===== src/rtl/light_zone_if.sv =====
// Panel-side bundle for the lighting controller: per-zone buttons/enables and the shared
// sunlight sample in, per-zone lamp levels/colours and the shared target level out.
interface light_zone_if #(
    parameter int NUM_ZONES = 4,
    parameter int SENSOR_W  = 8
);
    logic [NUM_ZONES-1:0]   color_button;
    logic [NUM_ZONES-1:0]   zone_en;
    logic [SENSOR_W-1:0]    sunlight_sensor;
    logic [2*NUM_ZONES-1:0] luminosity;
    logic [2*NUM_ZONES-1:0] color;
    logic [1:0]             target_lvl;

    modport master (
        output color_button, zone_en, sunlight_sensor,
        input  luminosity, color, target_lvl
    );

    modport slave (
        input  color_button, zone_en, sunlight_sensor,
        output luminosity, color, target_lvl
    );
endinterface


===== src/rtl/light_zone_ctrl.sv =====
// Multi-zone lighting controller: hysteresis-filtered shared target level, per-zone ramp
// toward it on prescaler ticks, and per-zone debounced colour buttons.
module light_zone_ctrl #(
    parameter int NUM_ZONES  = 4,
    parameter int SENSOR_W   = 8,
    parameter int NUM_COLORS = 4,
    parameter int TH1        = 15,
    parameter int TH2        = 30,
    parameter int TH3        = 50,
    parameter int HYST       = 2,
    parameter int DEBOUNCE   = 4,
    parameter int RAMP_DIV   = 16
) (
    input  logic         clk,
    input  logic         reset,
    light_zone_if.slave  bus
);
    localparam int DBW = (DEBOUNCE > 1) ? $clog2(DEBOUNCE) : 1;
    localparam int PSW = $clog2(RAMP_DIV);
    localparam logic [DBW-1:0] DB_MAX  = DBW'(DEBOUNCE - 1);
    localparam logic [PSW-1:0] PS_MAX  = PSW'(RAMP_DIV - 1);
    localparam logic [1:0]     CLR_MAX = 2'(NUM_COLORS - 1);

    logic [NUM_ZONES-1:0] sync1_q, sync1_d;
    logic [NUM_ZONES-1:0] sync2_q, sync2_d;
    logic [NUM_ZONES-1:0] deb_q, deb_d;
    logic [DBW-1:0]       cnt_q   [NUM_ZONES];
    logic [DBW-1:0]       cnt_d   [NUM_ZONES];
    logic [1:0]           color_q [NUM_ZONES];
    logic [1:0]           color_d [NUM_ZONES];
    logic [1:0]           lum_q   [NUM_ZONES];
    logic [1:0]           lum_d   [NUM_ZONES];
    logic [PSW-1:0]       ps_q, ps_d;
    logic [1:0]           target_q, target_d;
    logic [1:0]           up_lvl_s, dn_lvl_s;
    logic                 tick_s;

    // Level 3 below the first threshold, stepping down to 0 at or above the third.
    function automatic logic [1:0] classify(input logic [SENSOR_W-1:0] s,
                                            input int t1, input int t2, input int t3);
        int v;
        v = int'(s);
        if (v < t1) begin
            classify = 2'd3;
        end else if (v < t2) begin
            classify = 2'd2;
        end else if (v < t3) begin
            classify = 2'd1;
        end else begin
            classify = 2'd0;
        end
    endfunction

    // Shared target with hysteresis, plus the ramp prescaler.
    always_comb begin
        up_lvl_s = classify(bus.sunlight_sensor, TH1 - HYST, TH2 - HYST, TH3 - HYST);
        dn_lvl_s = classify(bus.sunlight_sensor, TH1 + HYST, TH2 + HYST, TH3 + HYST);
        target_d = target_q;
        if (up_lvl_s > target_q) begin
            target_d = up_lvl_s;
        end else if (dn_lvl_s < target_q) begin
            target_d = dn_lvl_s;
        end else begin
            target_d = target_q;
        end
        tick_s = (ps_q == PS_MAX);
        if (tick_s) begin
            ps_d = {PSW{1'b0}};
        end else begin
            ps_d = ps_q + PSW'(1);
        end
    end

    // Per-zone button synchroniser, debouncer, colour stepping and lamp ramp.
    always_comb begin
        sync1_d = bus.color_button;
        sync2_d = sync1_q;
        deb_d   = deb_q;
        for (int z = 0; z < NUM_ZONES; z++) begin
            cnt_d[z]   = cnt_q[z];
            color_d[z] = color_q[z];
            lum_d[z]   = lum_q[z];
            if (sync2_q[z] != deb_q[z]) begin
                if (cnt_q[z] == DB_MAX) begin
                    deb_d[z] = sync2_q[z];
                    cnt_d[z] = {DBW{1'b0}};
                end else begin
                    cnt_d[z] = cnt_q[z] + DBW'(1);
                end
            end else begin
                cnt_d[z] = {DBW{1'b0}};
            end
            // Colour steps only on a debounced press, and is frozen while the zone is disabled.
            if (deb_d[z] && !deb_q[z] && bus.zone_en[z]) begin
                color_d[z] = (color_q[z] == CLR_MAX) ? 2'd0 : color_q[z] + 2'd1;
            end else begin
                color_d[z] = color_q[z];
            end
            if (!bus.zone_en[z]) begin
                lum_d[z] = 2'd0;
            end else if (tick_s) begin
                if (lum_q[z] < target_q) begin
                    lum_d[z] = lum_q[z] + 2'd1;
                end else if (lum_q[z] > target_q) begin
                    lum_d[z] = lum_q[z] - 2'd1;
                end else begin
                    lum_d[z] = lum_q[z];
                end
            end else begin
                lum_d[z] = lum_q[z];
            end
        end
    end

    // State registers; reset clears every stage at once.
    always_ff @(posedge clk or posedge reset) begin
        if (reset) begin
            sync1_q  <= {NUM_ZONES{1'b0}};
            sync2_q  <= {NUM_ZONES{1'b0}};
            deb_q    <= {NUM_ZONES{1'b0}};
            ps_q     <= {PSW{1'b0}};
            target_q <= 2'd0;
            for (int z = 0; z < NUM_ZONES; z++) begin
                cnt_q[z]   <= {DBW{1'b0}};
                color_q[z] <= 2'd0;
                lum_q[z]   <= 2'd0;
            end
        end else begin
            sync1_q  <= sync1_d;
            sync2_q  <= sync2_d;
            deb_q    <= deb_d;
            ps_q     <= ps_d;
            target_q <= target_d;
            for (int z = 0; z < NUM_ZONES; z++) begin
                cnt_q[z]   <= cnt_d[z];
                color_q[z] <= color_d[z];
                lum_q[z]   <= lum_d[z];
            end
        end
    end

    assign bus.target_lvl = target_q;

    for (genvar g = 0; g < NUM_ZONES; g++) begin : g_out
        assign bus.luminosity[2*g +: 2] = lum_q[g];
        assign bus.color[2*g +: 2]      = color_q[g];
    end
endmodule


===== src/flat_wrapper.sv =====
// flat-port wrapper written by rule: the top's interface ports become plain ports
module light_zone_ctrl_flat 
#(
    parameter int NUM_ZONES  = 4,
    parameter int SENSOR_W   = 8,
    parameter int NUM_COLORS = 4,
    parameter int TH1        = 15,
    parameter int TH2        = 30,
    parameter int TH3        = 50,
    parameter int HYST       = 2,
    parameter int DEBOUNCE   = 4,
    parameter int RAMP_DIV   = 16
)
  (clk, reset, bus_color_button, bus_zone_en, bus_sunlight_sensor, bus_luminosity, bus_color, bus_target_lvl);
  light_zone_if #(.NUM_ZONES(NUM_ZONES), .SENSOR_W(SENSOR_W)) bus_i ();
  input  logic clk;
  input  logic reset;
  input wire logic [$bits(bus_i.color_button)-1:0] bus_color_button;
  input wire logic [$bits(bus_i.zone_en)-1:0] bus_zone_en;
  input wire logic [$bits(bus_i.sunlight_sensor)-1:0] bus_sunlight_sensor;
  output wire logic [$bits(bus_i.luminosity)-1:0] bus_luminosity;
  output wire logic [$bits(bus_i.color)-1:0] bus_color;
  output wire logic [$bits(bus_i.target_lvl)-1:0] bus_target_lvl;
  assign bus_i.color_button = bus_color_button;
  assign bus_i.zone_en = bus_zone_en;
  assign bus_i.sunlight_sensor = bus_sunlight_sensor;
  assign bus_luminosity = bus_i.luminosity;
  assign bus_color = bus_i.color;
  assign bus_target_lvl = bus_i.target_lvl;
  light_zone_ctrl #(.NUM_ZONES(NUM_ZONES), .SENSOR_W(SENSOR_W), .NUM_COLORS(NUM_COLORS), .TH1(TH1), .TH2(TH2), .TH3(TH3), .HYST(HYST), .DEBOUNCE(DEBOUNCE), .RAMP_DIV(RAMP_DIV)) u_core (.clk(clk), .reset(reset), .bus(bus_i));
endmodule

===== config.mk =====
export PLATFORM = ihp-sg13g2
export DESIGN_NAME = light_zone_ctrl_flat
export DESIGN_NICKNAME = d
export VERILOG_FILES = /design/src/rtl/light_zone_if.sv /design/src/rtl/light_zone_ctrl.sv /design/src/flat_wrapper.sv
export SDC_FILE = /design/constraint.sdc
export NUM_CORES = 1
export LEC_CHECK = 0
export BUFFER_PORTS_ARGS = -buffer_cell sg13g2_buf_2
export CAP_MARGIN = 20
export CORE_MARGIN = 17
export CORE_UTILIZATION = 58
export DETAILED_ROUTE_END_ITERATION = 10
export GPL_TIMING_DRIVEN = 0
export PLACE_DENSITY = 0.94
export SYNTH_ARGS = -nofsm -noshare
export SYNTH_HDL_FRONTEND = slang
export SYNTH_SLANG_ARGS = --single-unit
export TNS_END_PERCENT = 20

===== constraint.sdc =====
create_clock -name clk -period 1.8 [get_ports clk]
set_input_delay 0 -clock clk [delete_from_list [all_inputs] [get_ports clk]]
set_output_delay 0 -clock clk [all_outputs]
set_load 0.01 [all_outputs]

## Word level (Yosys, flattened, before mapping)

Cells that the tools add are included.

- Register bits after elaboration: 42
- Input bits: 18
- Output and inout bits: 18
- Logic and storage cells: 133

- Add/subtract/negate cells: 17
- Order comparisons: 16
- Equality and inequality tests: 21
- Muxes and demuxes: 45
- Reductions and logical operators: 17

Operators by type and width:

| kind | number |
|---|---|
| $mux W2 | 34 |
| $add A2 B1 Y2 const B | 12 |
| $lt A8 B6 Y1 const B | 3 |
| $eq A2 B2 Y1 const B | 8 |
| $lt A8 B5 Y1 const B | 2 |
| $ne A3 B1 Y1 const B | 4 |
| $gt A2 B2 Y1 | 5 |
| $lt A2 B2 Y1 | 5 |
| $mux W1 | 10 |
| $logic_and A1 B1 Y1 | 8 |
| $lt A8 B4 Y1 const B | 1 |
| $ne A2 B1 Y1 const B | 4 |
| $reduce_and A2 Y1 | 4 |
| $sub A2 B1 Y2 const B | 4 |
| $add A4 B1 Y4 const B | 1 |
| $eq A4 B4 Y1 const B | 1 |
| $logic_not A1 Y1 | 4 |
| $mux W4 | 1 |
| $ne A1 B1 Y1 | 4 |
| $reduce_bool A2 Y1 | 1 |

## Longest topological paths before layout

Gate-level depths: netlist (run 1).

- Depth in word-level cells: 7
- Mapped depth: 5
- Depth with buffers taken out: 4

## Worst setup path before layout (run 1)

Ideal clock, no wire load.

- Path kind: register -> register
- Start point: register u_core.ps_q[1]
- End point: register u_core.lum_q, in the netlist u_core.bus.luminosity[1]
- Setup time: 116 ps
- Arrival: 684 ps
- Required time: 1684 ps
- Slack: 1000 ps
- Stages on the path, launching flop included: 6
- Path buffers: 1
- Clock period less this slack: 800 ps
- Cells stage by stage: dfrbpq_1 and4_1 buf_8 a21oi_2 o21ai_1 and2_1

- Word-level cells in the longest chain between the ends: 3

RTL lines:

| element | line | RTL |
|---|---|---|
| start, declared | light_zone_ctrl.sv:33 | `logic [PSW-1:0] ps_q, ps_d;` |
| start signal, assigned | light_zone_ctrl.sv:121 | `ps_q <= {PSW{1'b0}};` |
| start signal, assigned | light_zone_ctrl.sv:132 | `ps_q <= ps_d;` |
| $eq A4 B4 Y1 | light_zone_ctrl.sv:66 | `tick_s = (ps_q == PS_MAX);` |
| $ne A2 B1 Y1 (no source line) | n/a |  |
| $reduce_and A2 Y1 (no source line) | n/a |  |
| end signal, assigned by index | light_zone_ctrl.sv:137 | `lum_q[z] <= lum_d[z];` |
| end, declared | light_zone_ctrl.sv:31 | `logic [1:0] lum_q [NUM_ZONES];` |

Every way passes these cells.
A chain may end at the register's enable or synchronous reset.

## Final worst setup path (run 1)

- Start point: register u_core.target_q[1] (netlist: u_core.bus.target_lvl[1])
- End point: register u_core.target_q[0] (netlist: u_core.bus.target_lvl[0])

- Word-level cells in the longest chain between the ends: 2
- Elaborated cells on any way between the ends: 4
- Classes of those cells: order compare: 2; mux: 1; reduce/logical: 1

RTL lines:

| element | line | RTL |
|---|---|---|
| start, declared | light_zone_ctrl.sv:34 | `logic [1:0] target_q, target_d;` |
| start signal, assigned | light_zone_ctrl.sv:133 | `target_q <= target_d;` |
| $gt A2 B2 Y1 or $lt A2 B2 Y1 (tied branches) | light_zone_ctrl.sv:59, light_zone_ctrl.sv:61 |  |
| $mux W2 or $reduce_bool A2 Y1 (tied branches) | n/a |  |

Parallel ways exist; a longest one is shown, timed or not.

==> results of run 1 <==
per-layer routing:
layer | GRT usage | up-vias
Metal5 | 0 | -
Metal4 | 0 | 0
Metal3 | 0.0927 | 34
Metal2 | 0.196 | 605
Metal1 | - | 705
worst max-delay path: cells and delay by family, from the launching register on:
kind,cells,cell delay (ns)
buf+inv,4,0.81
simple gates,2,0.15
compound gates,1,0.08
flops,1,0.26
worst max-delay path by stage:
stage | start | to | slack, ns
floorplan | reset | u_core.bus.color[0]$_DFFE_PP0P_ | 0.86
global placement | reset | u_core.cnt_q[0]$_DFF_PP0_ | 0.57
detailed placement | u_core.ps_q[1]$_DFF_PP0_ | u_core.bus.luminosity[1]$_DFFE_PP0P_ | 0.74
CTS | u_core.bus.target_lvl[1]$_DFFE_PP0P_ | u_core.bus.target_lvl[0]$_DFFE_PP0P_ | 0.41
global route | u_core.bus.target_lvl[1]$_DFFE_PP0P_ | u_core.bus.target_lvl[0]$_DFFE_PP0P_ | 0.28
finish | u_core.bus.target_lvl[1]$_DFFE_PP0P_ | u_core.bus.target_lvl[0]$_DFFE_PP0P_ | 0.38
registers in the layout, indices dropped and copies added (netlist names):
register and cells:
u_core.bus.target_lvl 2, u_core.sync2_q 4, u_core.bus.color 8, u_core.cnt_q 8, u_core.deb_q 4, u_core.bus.luminosity 8
u_core.sync1_q 4, u_core.ps_q 4
layout make-up:
cell class | count | area (µm²) | share of cell area
Sequential cell | 42 | 2060 | 0.515
Multi-Input combinational cell | 107 | 1110 | 0.277
Timing Repair Buffer | 56 | 579 | 0.145
Clock buffer | 9 | 131 | 0.0327
Buffer | 3 | 52.6 | 0.0132
Inverter | 7 | 38.1 | 0.00953
Clock inverter | 6 | 32.7 | 0.00817
stage by stage:
step	instances	hold WS, ns	util	cell area [µm²]	worst slack, ns
2_1_floorplan	159	0.0322	-	3260	0.860
3_3_place_gp	194	0.0908	0.669	3570	0.568
3_5_place_dp	203	0.0914	0.681	3640	0.745
4_1_cts	230	0.0219	0.748	4000	0.412
5_1_grt	230	0.0340	0.748	4000	0.284
6_report	230	0.0342	0.748	4000	0.384
kinds of logic (layout without fill, tap and decap cells):
| family | Yosys count | after routing | share of synthesized area |
|---|---|---|---|
| simple gates | 56 | 56 | 0.140 |
| buf+inv | 10 | 81 | 0.0279 |
| mux | 4 | 4 | 0.0223 |
| compound gates | 24 | 24 | 0.0752 |
| xor+xnor | 23 | 23 | 0.103 |
| flops | 42 | 42 | 0.632 |
cells in the final DEF (no fill, tap or decap):
cell type,count
a21oi_2,2
buf_1,9
xor2_1,5
and2_1,4
dlygate4sd3_1,12
buf_2,35
buf_4,11
nand4_1,1
a21oi_1,7
a221oi_1,1
nor2_1,16
and4_1,1
nor3_1,7
a21o_1,2
o21ai_1,10
xnor2_1,18
nand3_1,10
mux2_1,4
inv_1,13
buf_8,1
a22oi_1,2
dfrbpq_1,42
nand2_1,16
nor2b_1,1
power by group:
group	switching (µW)	internal [µW]
Combinational	119	163
Clock	211	194
Sequential	96.7	1510
==> results.json, run 1 <==
{
  "seq_area_frac_synth": 0.632,
  "synth.avg_cell_area_um2": 20.5,
  "finClkSkew_ns": 0.00508,
  "path_class": "reg -> reg",
  "layout-drive-gt1-share": 0.213,
  "synth-seq-cells": 42,
  "highest_layer": "Metal4",
  "hold_start": "bus_sunlight_sensor[2]",
  "cts_sinks": 42,
  "routed_wl_um": 5330,
  "yosysTopAreaCell": "dfrbpq_1",
  "hold_depth": 4,
  "clk_pin_slew_worst_paths_ns": 0.04,
  "route.detailed.drc": 0,
  "metal2_length_um": 3060,
  "htreeDepth": 3,
  "setup_viol": 0,
  "tightestPinTransition_ns": 0.226,
  "start_util": 0.610,
  "cts_setup_buffers": 0,
  "final_nets": 244,
  "rsz0062_at_grt": "no",
  "syn_inst": 159,
  "synth.distinct_cells": 21,
  "num_tap_cells": 0,
  "required_ns": 1.91,
  "min_path_type": "in -> reg",
  "critPathCaptureType": "flop",
  "synth_top_area_frac": 0.632,
  "syn_nets": 177,
  "viasPerCell": 5.84,
  "ant_nets": 0,
  "clock.fmax_ghz": 0.706,
  "n_antenna_cell": 0,
  "cts_inserted_buffers": 9,
  "r2r_start": "u_core.bus.target_lvl[1]$_DFFE_PP0P_",
  "cts_tree": "built",
  "crit_top_cell": "nand3_1",
  "grt_max_degree": 9,
  "netlist_area_um2": 3260,
  "numPortBuffers": 35,
  "clk_latency_ns": 0.23,
  "grt_usage": 0.0686,
  "die_h_um": 109,
  "fin_crit_ns": 1.42,
  "r2r_setup_slack_ns": 0.38,
  "leakage_uw": 0.113,
  "antenna_found_initial": 0,
  "firstDrtPassIters": 4,
  "synth_flop_cell": "dfrbpq_1",
  "drv_fanout": 0,
  "vias": 1344,
  "reg2reg_to": "u_core.bus.target_lvl[0]$_DFFE_PP0P_",
  "setup_tns_ns": 0,
  "min_to": "u_core.bus.target_lvl[1]$_DFFE_PP0P_",
  "syn2layout_area_growth_pct": 22.8,
  "dp_hpwl_um": 3960,
  "path_max_fanout": 8,
  "cts_hold_buf": 12,
  "finalHoldViolations": 0,
  "rows": 19,
  "cp_slowest_cell": "dlygate4sd3_1",
  "detail_route.wl_per_cell_um": 23.2,
  "cp-start-kind": "flop",
  "maxCapViolations": 0,
  "synth_common_cells": "dfrbpq_1 (42), xnor2_1 (18), nand2_1 (16), nor2_1 (16)",
  "finalCritPeriodShare": 0.787,
  "synthTopCellsByArea": "dfrbpq_1 (63%), xnor2_1 (8.0%), nand2_1 (3.6%), nor2_1 (3.6%), nand3_1 (2.8%)",
  "cp_cell_sequence": "buf_4, buf_1, inv_1, nand3_1, nand3_1, o21ai_1, dlygate4sd3_1",
  "die_w_um": 109,
  "clockBufferDepth": 2,
  "ioPinCount": 36,
  "grt_pass1_wl_um": 8820,
  "place_congestion": 0.489,
  "ir_drop_v": 0.00672,
  "cts-root-buf": "buf_4",
  "outcome": "finished, final reports clean",
  "grt_pass1_vias": 1381,
  "core_um2": 5340,
  "p_total_uw": 2290,
  "relSlewSlack": 0.910,
  "arrival_ns": 1.53,
  "slew_viol_final": 0,
  "reg2reg_depth": 7,
  "nFillCells": 220,
  "dr_wl_metal3_um": 2090,
  "slowest_delay_ns": 0.38,
  "route.metal4.wl_um": 174,
  "die_area_um2": 11900,
  "pwr_density_cell_nw_per_um2": 573,
  "ctsResizeCount": 0,
  "drt_iter0_drc": 116,
  "yosys_warnings": 1,
  "synth.most_common_cell": "dfrbpq_1",
  "grt.overflow.total": 0
}
(Power assumes the default switching activity.)
==> inputs of run 2 (changes only) <==
CORE_UTILIZATION = 54   (was 58)
PLACE_DENSITY = 0.89   (was 0.94)
clock period = 1.5 ns   (was 1.8 ns; I/O delays follow)
==> results.json, run 2 (synthesis gave the netlist of run 1 again) <==
{
  "firstDrtPassIters": 4,
  "critPathCaptureType": "flop",
  "cts_tree": "built",
  "cts_inserted_buffers": 9,
  "die_w_um": 112,
  "numPortBuffers": 35,
  "use_metal4": 0.00581,
  "grt_usage": 0.0636,
  "tightestPinTransition_ns": 0.237,
  "hold_depth": 4,
  "grt_pass1_wl_um": 8460,
  "core_um2": 5840,
  "cp.buffers_inverters": 4,
  "cts_sinks": 42,
  "final_common_cell": "dfrbpq_1",
  "die_h_um": 112,
  "clk_pin_slew_worst_paths_ns": 0.04,
  "global_route.usage.metal3": 0.0903,
  "ant_nets": 0,
  "maxCapViolations": 0,
  "start_util": 0.557,
  "cp_slowest_cell": "dlygate4sd3_1",
  "min_path_type": "in -> reg",
  "grt.overflow.total": 0,
  "busiest_layer": "Metal2",
  "viasPerCell": 5.82,
  "ioPinCount": 36,
  "critical-path-top-delay-family": "buffers and inverters",
  "grt_pass1_vias": 1368,
  "outcome": "finished, final reports clean",
  "vias": 1338,
  "num_tap_cells": 0,
  "required_ns": 1.61,
  "ir_drop_v": 0.00381,
  "htreeDepth": 3,
  "die_area_um2": 12500,
  "arrival_ns": 1.44,
  "clk_latency_ns": 0.23,
  "finalHoldViolations": 0,
  "crit_top_cell": "nand3_1",
  "drv_fanout": 0,
  "antenna_found_initial": 0,
  "pwr_density_cell_nw_per_um2": 685,
  "n_antenna_cell": 0,
  "detail_route.wl_per_cell_um": 23.2,
  "syn2layout_area_growth_pct": 22.8,
  "cp-start-kind": "flop",
  "route.detailed.drc": 0,
  "layout-drive-gt1-share": 0.217,
  "relSlewSlack": 0.905,
  "fin_crit_ns": 1.32,
  "reg2reg_depth": 7,
  "finClkSkew_ns": 0.00507,
  "crit_cells": 7,
  "use_metal2": 0.169,
  "grt_max_degree": 9,
  "finalCritPeriodShare": 0.883,
  "p_total_uw": 2740,
  "final_nets": 244,
  "path_class": "reg -> reg",
  "slew_viol_final": 0,
  "slowest_delay_ns": 0.37,
  "dp_hpwl_um": 3870,
  "clock.fmax_ghz": 0.755,
  "routed_wl_um": 5330,
  "drt_iter0_drc": 104,
  "setup_viol": 0,
  "clockBufferDepth": 2,
  "final_cell_mix": "dfrbpq_1 (42), buf_2 (36), xnor2_1 (18)",
  "rsz0062_at_grt": "no",
  "leakage_uw": 0.145,
  "path_max_fanout": 8,
  "cp_cell_sequence": "buf_4, buf_2, inv_1, nand3_1, nand3_1, o21ai_1, dlygate4sd3_1",
  "rows": 20,
  "place_congestion": 0.554,
  "cts-root-buf": "buf_4",
  "hold_slack_ns": 0.0443,
  "setup_tns_ns": 0
}
==> run 2: cell count changes in the layout (fill, tap and decap cells not counted) <==
cell and change:
buf_1 -1, buf_2 +1
==> run 2: area by class of cell <==
| class | count | area, µm² |
|---|---|---|
| clock inverter | 6 | 32.7 |
| multi-input combinational | 107 | 1110 |
| sequential | 42 | 2060 |
| inverter | 7 | 38.1 |
| timing repair buffer | 56 | 581 |
| fill | 257 | 1840 |
| buffer | 3 | 52.6 |
| clock buffer | 9 | 131 |
==> run 2: worst min-delay path, cell delays in order <==
cell and delay, ns:
buf_2 0.07, nand3_1 0.06, nor2_1 0.04, nor2b_1 0.05
==> run 2: worst paths after layout <==
kind / start / end / slack (ns)
max in group asynchronous: reset / u_core.bus.color[4]$_DFFE_PP0P_ / 1.03
hold reg to reg: u_core.sync1_q[3]$_DFF_PP0_ / u_core.sync2_q[3]$_DFF_PP0_ / 0.20
hold / removal: bus_sunlight_sensor[2] / u_core.bus.target_lvl[1]$_DFFE_PP0P_ / 0.04
setup / recovery: u_core.bus.target_lvl[1]$_DFFE_PP0P_ / u_core.bus.target_lvl[0]$_DFFE_PP0P_ / 0.18
setup reg to reg: u_core.bus.target_lvl[1]$_DFFE_PP0P_ / u_core.bus.target_lvl[0]$_DFFE_PP0P_ / 0.18
min in group asynchronous: reset / u_core.bus.luminosity[3]$_DFFE_PP0P_ / 0.16
==> run 2: report_power, final <==
group | switching [µW] | internal (µW)
Clock | 247 | 232
Sequential | 111 | 1810
Combinational | 141 | 196
==> run 2: layer usage <==
metal,routed length (µm),share of wire
Metal5,0,0
Metal2,2940,0.55
Metal3,2190,0.41
Metal4,199,0.037
==> run 2: repair_timing <==
item                                    in CTS  in global routing
endpoints found under the hold margin       14                  0
setup buffers                                0                  0
gates resized for setup                      0                  1
hold buffers                                12                  0
endpoints found under the setup margin       0                  1
==> run 2: per-stage QoR <==
stage | worst slack (ns) | instance area, µm² | cells | utilization
after floorplan | 0.560 | 3260 | 159 | -
after global placement | 0.278 | 3570 | 194 | 0.612
after detailed placement | 0.437 | 3640 | 203 | 0.623
after CTS | 0.106 | 4000 | 230 | 0.684
after global routing | 0.0842 | 4000 | 230 | 0.685
final | 0.176 | 4000 | 230 | 0.685
==> inputs of run 3 (changes only) <==
CORE_UTILIZATION = 35   (was 54)
PLACE_DENSITY = 0.65   (was 0.89)
==> results.json, run 3 (synthesis gave the netlist of run 1 again) <==
{
  "outcome": "finished, final reports clean",
  "arrival_ns": 1.47,
  "detail_route.wl_per_cell_um": 21.5,
  "p_seq_frac": 0.704,
  "p_total_uw": 2730,
  "combPwrFrac": 0.121,
  "dp_cells": 203,
  "die_area_um2": 17000,
  "cts_inserted_buffers": 9,
  "firstDrtPassIters": 4,
  "syn2layout_area_growth_pct": 22.8,
  "clockBufferDepth": 2,
  "grt_max_degree": 9,
  "finalHoldViolations": 0,
  "use_metal4": 0.00332,
  "drt_iter0_drc": 32,
  "drv_fanout": 0,
  "switchingPower_uw": 491,
  "ant_nets": 0,
  "viasPerCell": 5.50,
  "final_cell_mix": "dfrbpq_1 (42), buf_2 (35), xnor2_1 (18)",
  "metal2_length_um": 2620,
  "numPortBuffers": 35,
  "cts_tree": "built",
  "die_w_um": 130,
  "pre_cts_ws_ns": 0.463,
  "ir_drop_v": 0.00600,
  "tightestPinTransition_ns": 0.218,
  "dp_hpwl_um": 3730,
  "cts-root-buf": "buf_4",
  "final.setup.worst_slack_ns": 0.141,
  "ioPinCount": 36,
  "clk_pin_slew_worst_paths_ns": 0.04,
  "clk_latency_ns": 0.23,
  "critPathCaptureType": "flop",
  "place_congestion": 0.507,
  "r2r_setup_slack_ns": 0.14,
  "rsz0062_at_grt": "no",
  "relSlewSlack": 0.913,
  "pwr_density_cell_nw_per_um2": 683,
  "core_um2": 9070,
  "swShare": 0.180,
  "cp-start-kind": "flop",
  "finClkSkew_ns": 0.00345,
  "clock.fmax_ghz": 0.736,
  "path_max_fanout": 8,
  "grt_pass1_vias": 1373,
  "min_path_type": "in -> reg",
  "start_util": 0.359,
  "setup_viol": 0,
  "fin_crit_ns": 1.36,
  "dr_wl_metal3_um": 2270,
  "finalCritPeriodShare": 0.906,
  "fin_cells": 230,
  "routed_wl_um": 4950,
  "busiest_layer": "Metal2",
  "hold_slack_ns": 0.0345,
  "num_tap_cells": 0,
  "vias": 1265,
  "clockPowerShare": 0.175,
  "rows": 25,
  "final_common_cell": "dfrbpq_1",
  "n_antenna_cell": 0,
  "grt_pass1_wl_um": 8180,
  "htreeDepth": 3,
  "global_route.usage.metal3": 0.0702,
  "route.metal4.wl_um": 63,
  "layout-drive-gt1-share": 0.217,
  "setup_tns_ns": 0,
  "die_h_um": 130,
  "leakage_uw": 0.341,
  "final_nets": 244,
  "use_metal2": 0.106,
  "grt_usage": 0.0436,
  "slew_viol_final": 0,
  "route.detailed.drc": 0,
  "intPower_uw": 2240,
  "cts_sinks": 42,
  "path_class": "reg -> reg",
  "required_ns": 1.61,
  "grt.overflow.total": 0,
  "maxCapViolations": 0,
  "antenna_found_initial": 0
}
-- run 3: layout make-up --
cell class / count / area (µm²)
Buffer: 3 / 52.6
Clock buffer: 9 / 131
Clock inverter: 6 / 32.7
Fill cell: 534 / 5070
Inverter: 7 / 39.9
Multi-Input combinational cell: 107 / 1110
Sequential cell: 42 / 2060
Timing Repair Buffer: 56 / 579
-- run 3: final timing paths --
| kind | endpoint | start | cells past startpoint |
|---|---|---|---|
| max in group asynchronous | u_core.sync2_q[0]$_DFF_PP0_ | reset | 4 |
| hold / removal | u_core.bus.target_lvl[1]$_DFFE_PP0P_ | bus_sunlight_sensor[2] | 4 |
| min in group asynchronous | u_core.ps_q[2]$_DFF_PP0_ | reset | 3 |
| setup / recovery | u_core.bus.target_lvl[0]$_DFFE_PP0P_ | u_core.bus.target_lvl[1]$_DFFE_PP0P_ | 7 |
| hold reg to reg | u_core.sync2_q[1]$_DFF_PP0_ | u_core.sync1_q[1]$_DFF_PP0_ | 0 |
| setup reg to reg | u_core.bus.target_lvl[0]$_DFFE_PP0P_ | u_core.bus.target_lvl[1]$_DFFE_PP0P_ | 7 |
-- run 3: worst max-delay path, cell delays in order, from the launching register on --
cell and delay (ns):
dfrbpq_1 0.25, buf_4 0.13, buf_1 0.16, inv_2 0.09, nand3_1 0.06, nand3_1 0.08
o21ai_1 0.09, dlygate4sd3_1 0.38
-- run 3: what timing repair did --
action,in CTS,in global routing
setup endpoints to repair,0,1
resized for setup,0,1
setup buffers,0,0
hold buffers,12,0
endpoints found under the hold margin,15,0
-- run 3: power by group through the flow --
| stage | clock network (µW) | logic, µW | registers, µW |
|---|---|---|---|
| floorplan | 0 | 190 | 1940 |
| CTS | 501 | 338 | 1930 |
| detailed placement | 0 | 314 | 1940 |
| finish | 479 | 330 | 1920 |
| global placement | 0 | 303 | 1940 |
| global route | 544 | 371 | 1950 |
-- run 3: layer usage --
layer,share of wire,up-vias
Metal5,0,-
Metal4,0.013,0
Metal3,0.46,13
Metal2,0.53,548
Metal1,-,704
-- run 3: through the flow --
step / utilization / area (µm²)
final: 0.441 / 4000
after global routing: 0.441 / 4000
after CTS: 0.441 / 4000
after detailed placement: 0.401 / 3640
after global placement: 0.394 / 3570
after floorplan: - / 3260
